## src/rtl/mem_stage_ctrl.sv

```systemverilog
// Memory-stage controller: runs X/M loads/stores against a variable-latency memory,
// stalling upstream while busy. Optional timeout abort guarded by MEM_TIMEOUT_EN.
module mem_stage_ctrl #(
  parameter int unsigned TIMEOUT_CYCLES = 16
) (
  input  logic        clk,
  input  logic        rst,
  input  logic        RegWrite_in,
  input  logic        MemRead_in,
  input  logic        MemWrite_in,
  input  logic        halt_in,
  input  logic [15:0] ALUresult_in,
  input  logic [15:0] b_in,
  input  logic [3:0]  Source2_in,
  input  logic        RegWrite_w,
  input  logic [3:0]  reg_dest_w,
  input  logic [15:0] wb_data_w,
  output logic        mem_en,
  output logic        mem_wr,
  output logic [15:0] mem_addr,
  output logic [15:0] mem_wdata,
  input  logic [15:0] mem_rdata,
  input  logic        mem_data_valid,
  output logic        mem_stall,
  output logic        RegWrite_out,
  output logic [15:0] read_data_out,
  output logic        mem_err
);

  typedef enum logic [0:0] {StIdle, StBusy} state_e;

  state_e      state_q, state_d;
  logic [15:0] wdata_q, wdata_d;
  logic        access;
  logic        fwd;
  logic [15:0] fwd_data;
  logic        timeout;

  assign access   = (MemRead_in | MemWrite_in) & ~halt_in;
  assign fwd      = RegWrite_w & (reg_dest_w == Source2_in) & (reg_dest_w != 4'd0);
  assign fwd_data = fwd ? wb_data_w : b_in;

`ifdef MEM_TIMEOUT_EN
  localparam int unsigned CntW = $clog2(TIMEOUT_CYCLES + 1);

  logic [CntW-1:0] cnt_q, cnt_d;
  logic            err_q;

  // Fires in the last allowed BUSY cycle so the stall can be released in that cycle.
  assign timeout = (state_q == StBusy) & ~mem_data_valid &
                   ((32'(cnt_q) + 32'd1) >= TIMEOUT_CYCLES);

  always_comb begin
    cnt_d = cnt_q;
    if (state_q == StIdle) begin
      if (access) cnt_d = '0;
    end else if (!mem_data_valid && (cnt_q != CntW'(TIMEOUT_CYCLES))) begin
      cnt_d = cnt_q + 1'b1;
    end
  end

  always_ff @(posedge clk or posedge rst) begin
    if (rst) begin
      cnt_q <= '0;
      err_q <= 1'b0;
    end else begin
      cnt_q <= cnt_d;
      err_q <= err_q | timeout;
    end
  end

  assign mem_err = err_q;
`else
  assign timeout = 1'b0;
  assign mem_err = 1'b0;
`endif

  always_ff @(posedge clk or posedge rst) begin
    if (rst) begin
      state_q <= StIdle;
      wdata_q <= 16'h0000;
    end else begin
      state_q <= state_d;
      wdata_q <= wdata_d;
    end
  end

  always_comb begin
    state_d = state_q;
    wdata_d = wdata_q;
    unique case (state_q)
      StIdle: begin
        if (access) begin
          state_d = StBusy;
          wdata_d = fwd_data;
        end
      end
      StBusy: begin
        if (mem_data_valid || timeout) state_d = StIdle;
      end
      default: state_d = StIdle;
    endcase
  end

  always_comb begin
    mem_en        = 1'b0;
    mem_wr        = 1'b0;
    mem_addr      = ALUresult_in;
    mem_wdata     = fwd_data;
    mem_stall     = 1'b0;
    read_data_out = 16'h0000;
    unique case (state_q)
      StIdle: begin
        if (access) begin
          mem_en    = 1'b1;
          mem_wr    = MemWrite_in;
          mem_stall = 1'b1;
        end
      end
      StBusy: begin
        // W stage has moved on; store data comes from the captured copy.
        mem_en    = 1'b1;
        mem_wr    = MemWrite_in;
        mem_wdata = wdata_q;
        mem_stall = ~mem_data_valid & ~timeout;
        if (mem_data_valid) read_data_out = mem_rdata;
      end
      default: ;
    endcase
  end

  assign RegWrite_out = RegWrite_in & ~mem_stall & ~timeout;

endmodule

```

## config.mk

```make
export PLATFORM = asap7
export DESIGN_NAME = mem_stage_ctrl
export DESIGN_NICKNAME = d
export VERILOG_FILES = /design/src/rtl/mem_stage_ctrl.sv
export SDC_FILE = /design/constraint.sdc
export NUM_CORES = 1
export LEC_CHECK = 0
export BUFFER_PORTS_ARGS = -buffer_cell BUFx2_ASAP7_75t_R
export CORE_ASPECT_RATIO = 0.7
export CORE_UTILIZATION = 41
export CORNER = TC
export CTS_CLUSTER_DIAMETER = 10
export CTS_CLUSTER_SIZE = 12
export DETAILED_ROUTE_END_ITERATION = 10
export HOLD_SLACK_MARGIN = 8.0
export PLACE_DENSITY = 0.79
export RECOVER_POWER = 50
export SLEW_MARGIN = 20
export SYNTH_ARGS = -nofsm -noshare
export SYNTH_HDL_FRONTEND = slang
export SYNTH_SLANG_ARGS = --single-unit
```

## constraint.sdc

```tcl
# times in ps, capacitances in fF
create_clock -name clk -period 240 [get_ports clk]
set_clock_uncertainty 5 [all_clocks]
set_input_delay 24 -clock clk [delete_from_list [all_inputs] [get_ports clk]]
set_output_delay 24 -clock clk [all_outputs]
set_load 0.5 [all_outputs]
```

### Word-level counts from Yosys, hierarchy flattened

Index checks and enable logic that the tools add are counted.
W data, S select, Z words.

| word-level totals | value |
|---|---|
| register bits after elaboration | 17 |
| logic and storage cells | 25 |

| cells by class | value |
|---|---|
| eq/ne operators | 1 |
| mux-type cells | 11 |
| bitwise gates (word level) | 9 |
| reduce and logical (&&, ||, !) cells | 2 |

Operators with widths:

| kind | number |
|---|---|
| $mux W16 | 4 |
| $pmux W1 S2 | 4 |
| $and A1 B1 Y1 | 4 |
| $eq A4 B4 Y1 | 1 |
| $not A1 Y1 | 4 |
| $reduce_bool A4 Y1 | 1 |
| $mux W1 | 3 |
| $reduce_and A2 Y1 | 1 |
| $or A1 B1 Y1 | 1 |

### Logic depth before layout (Yosys ltp)

| depth | value |
|---|---|
| word-level depth | 6 |
| depth in mapped cells | 6 |
| depth with buffers taken out | 4 |

### Worst setup path before layout

No wires, ideal clock.

| timing | value |
|---|---|
| path kind | flip-flop to flip-flop |
| start | reg state_q |
| end | reg wdata_q[15] |
| library setup time | 19.3 ps |
| arrival time | 208.4 ps |
| path slack | 7.3 ps |
| cell stages (with the launch flop) | 7 |
| buffers on the path | 2 |
| clock period less this slack | 232.7 ps |
| cells stage by stage | DFFASRHQNx1 -> INVx1 -> OR3x1 -> BUFx2 -> BUFx2 -> NAND2x1 -> OA31x2 |

| between the ends | value |
|---|---|
| cells in the longest elaborated chain, start to end | 2 |

RTL lines:

| what | line | RTL |
|---|---|---|
| start, declared | 32 | `state_e state_q, state_d;` |
| start signal, assigned | 80 | `state_q <= StIdle;` |
| start signal, assigned | 83 | `state_q <= state_d;` |
| $not A1 Y1 | - |  |
| $reduce_and A2 Y1 (no source line) | - |  |
| end signal, assigned | 84 | `wdata_q <= wdata_d;` |
| end, declared | 33 | `logic [15:0] wdata_q, wdata_d;` |

Every way passes these cells.
A chain may end at the register's enable or synchronous reset.

### Worst setup path in the final report

| timing | value |
|---|---|
| start | reg state_q |
| end | out RegWrite_out |

| between the ends | value |
|---|---|
| cells in the longest elaborated chain, start to end | 4 |

RTL lines:

| what | line | RTL |
|---|---|---|
| $not A1 Y1 | - |  |
| $pmux W1 S2 * | 112 | `unique case (state_q)` |
| $not A1 Y1 * | 132 | `assign RegWrite_out = RegWrite_in & ~mem_stall & ~timeout;` |
| $and A1 B1 Y1 * | 132 |  |
| end, declared | 25 | `output logic RegWrite_out,` |

Mark *: on every way between the ends. The rest lies on a longest branch, timed or not.

==> flow_summary.toml <==
[route]
ant_nets = 0
via_per_inst = 6.753
drt_first_pass_iters = 4
drc = 0
vias = 2404
drt-total-wl_um = 743
drt_iter0_drc = 13
post_drt_wl_per_cell_um = 2.087

[timing]
fin_crit_sh_pct = 108.5
clock.fmax_mhz = 3841
maxSlewViolCount = 0
period_minus_slack_ps = 260.3
worst_slack_ps = -20.34
whs_ps = 13.74
grt_setup_unrepaired = "true"
setup_viol = 34
tightest_slew_ps = 153.3
slew_headroom_pct = 52.08
hold_viol_final = 0

[placement]
hpwlAfterDp_um = 567.9
port_buffers = 99
gp_congestion = 0.5242

[worst_setup_path]
startpoint_type = "flip-flop"
path_cells = "INVx3 -> BUFx12f -> AND2x4 -> OA21x2 -> BUFx3"
crit_slowest_cell = "DFFASRHQNx1"
crit_path_end_kind = "primary output"
critical-path-max-stage-delay_ps = 73
path_max_fanout = 8
path_class = "reg -> out"
arrival_ps = 231
cp.required_ps = 211

[finish]
regArea_um2 = 6.444
utilization_pct = 59.25
area_delta_synth_final_pct = 40.71
multi_input_area_um2 = 18.72
diodes = 0
fillers = 349
drive_above_1_share_pct = 65.03
layout.nets = 387

[synth]
ys_seq_area_share_pct = 23.07
yosys_warnings = 1
synth_area_um2 = 27.94
synthCells = 186
avgSynthCellArea_um2 = 0.1502
ys_seq_elements = 17
synth.distinct_cells = 22

[status]
status = "finished with violations"
violations = "negative setup slack"

[floorplanning]
core.rowCount = 25
start_util_pct = 42.11
dieWidth_um = 11.87
pin_count = 133
die_h_um = 8.906
die_area_um2 = 105.7
coreArea_um2 = 66.34

[clocking]
cts_tree = "built"
clock_sinks = 17
cts-root-buf = "BUFx2"
htreeDepth = 1
clkSlewWorstSetupHoldPaths_ps = 33
cts_buffer_depth = 2
clock_latency_ps = 44
cts_made_buffers = 3

[job]
drv_cap = 0

[global_route]
overflow = 0
grt_pass1_wl_um = 1084
track_usage_pct = 8.112
grt_start_max_net_pins = 33
grt_pass1_vias = 2247

[power]
power_density_nw_per_um2 = 11690
vdd_drop_max_mv = 3.221
p_leak_nw = 29.21

[hold_path]
hp-class = "in -> reg"
area by class of cell:
class / instances / area share (%)
Timing Repair Buffer: 134 / 28.89
Tap cell: 50 / 3.709
Clock buffer: 4 / 0.7418
Multi-Input combinational cell: 128 / 47.63
Tie cell: 18 / 2.003
Sequential cell: 17 / 16.39
Inverter: 5 / 0.6306
flip-flops by register name (all words and copies together), names as in the netlist:
name     count
state_q      1
wdata_q     16
power by group:
part	switching [W]	total [W]	leakage [nW]	internal [W]
sequential	0.0000253	0.000143	3.21	0.000118
combinational	0.000109	0.000272	25.7	0.000163
clock	0.0000276	0.0000447	0.273	0.0000170
total	0.000162	0.000460	29.2	0.000298
layer usage:
metal	vias to the layer above	share of wire [%]	wire [um]	global-route usage (%)
M1	908	-	-	-
M2	1263	40	300	19.50
M3	170	41	302	14.04
M4	57	15	112	3.806
M5	6	3.6	27	2.286
M6	0	0.13	1	0.1911
M7	-	0	0	0
cells in the mapped netlist (all sizes together):
master / count / area, um2
OR3: 2 / 0.1750
AND3: 16 / 1.400
NAND2: 33 / 2.945
AO211: 1 / 0.2333
AND2: 2 / 0.1750
TIELO: 1 / 0.04374
NOR2: 2 / 0.1750
DFFASRHQN: 17 / 6.444
XOR2: 1 / 0.1604
AO21: 1 / 0.08748
AOI211: 1 / 0.1750
OA31: 48 / 10.50
INV: 5 / 0.2187
AOI21: 1 / 0.1166
BUF: 34 / 2.654
TIEHI: 1 / 0.04374
AND5: 16 / 1.866
XNOR2: 2 / 0.3208
OA21: 2 / 0.2041
through the flow:
| step | instance area [um2] | worst slack, ps | power (W) | setup TNS (ps) | cells |
|---|---|---|---|---|---|
| after floorplan | 28.64 | 7.323 | 0.0003157 | 0 | 202 |
| after global placement | 37.65 | -11.01 | 0.0003892 | -142.5 | 345 |
| after detailed placement | 37.65 | -12.07 | 0.0003921 | -168.7 | 345 |
| after CTS | 38.75 | -19.97 | 0.0004534 | -594.0 | 353 |
| after global routing | 39.31 | -27.81 | 0.0004752 | -849.3 | 356 |
| final | 39.31 | -20.34 | 0.0004595 | -564.5 | 356 |
repair_timing:
| item | 4_1_cts | 5_1_grt |
|---|---|---|
| endpoints found under the hold margin | 17 | 0 |
| pin swaps | 0 | 1 |
| setup buffers | 0 | 1 |
| setup endpoints to repair | 34 | 50 |
| resized for setup | 13 | 8 |
| cloned | 3 | 2 |
| hold buffers | 1 | 0 |
cell usage in the layout, fill, tap and decap left out:
master | Yosys | routed
XNOR2x2 | 2 | 2
AND2x2 | 2 | 1
OR3x1 | 2 | 1
BUFx6f | 2 | 7
AOI21x1 | 1 | 1
BUFx2 | 30 | 99
TIELOx1 | 1 | 1
AOI211x1 | 1 | 1
AND5x1 | 16 | 16
BUFx12f | 0 | 3
DFFASRHQNx1 | 17 | 17
NOR2x2 | 0 | 1
BUFx4f | 0 | 3
XOR2x2 | 1 | 1
AND3x1 | 16 | 16
BUFx3 | 2 | 26
AO21x1 | 1 | 1
AND2x4 | 0 | 1
OR3x2 | 0 | 1
INVx1 | 5 | 4
NAND2x1 | 32 | 31
NOR2x1 | 2 | 1
OA31x2 | 48 | 48
NAND2x2 | 1 | 2
INVx3 | 0 | 1
AO211x2 | 1 | 1
OA21x2 | 2 | 2
TIEHIx1 | 1 | 17
cells by family after synthesis:
kind of cell / Yosys count / synth area share [%]
xor gates and xnor gates: 3 / 1.722
and+or+nand+nor: 71 / 24.11
buffers and inverters: 39 / 10.28
DFF: 17 / 23.07
other: 2 / 0.3132
AOI/OAI and AO/OA: 54 / 40.50
worst max-delay path: cells and delay by family, from the launching register on:
family / cells / cell delay [ps]
buffers and inverters: 3 / 70
DFF: 1 / 73
and+or+nand+nor: 1 / 21
AOI/OAI and AO/OA: 1 / 21
path summary, 6_finish.rpt:
kind,end,depth (start not counted),slack (ps),from
min in group asynchronous,wdata_q[9],3,22,rst
hold reg to reg,wdata_q[6],2,73,wdata_q[6]
setup / recovery,RegWrite_out,5,-20,state_q
max in group asynchronous,wdata_q[3],3,178,rst
hold / removal,wdata_q[6],3,14,wb_data_w[6]
setup reg to reg,wdata_q[13],5,4,state_q
Power figures use the tool's default switching activity.
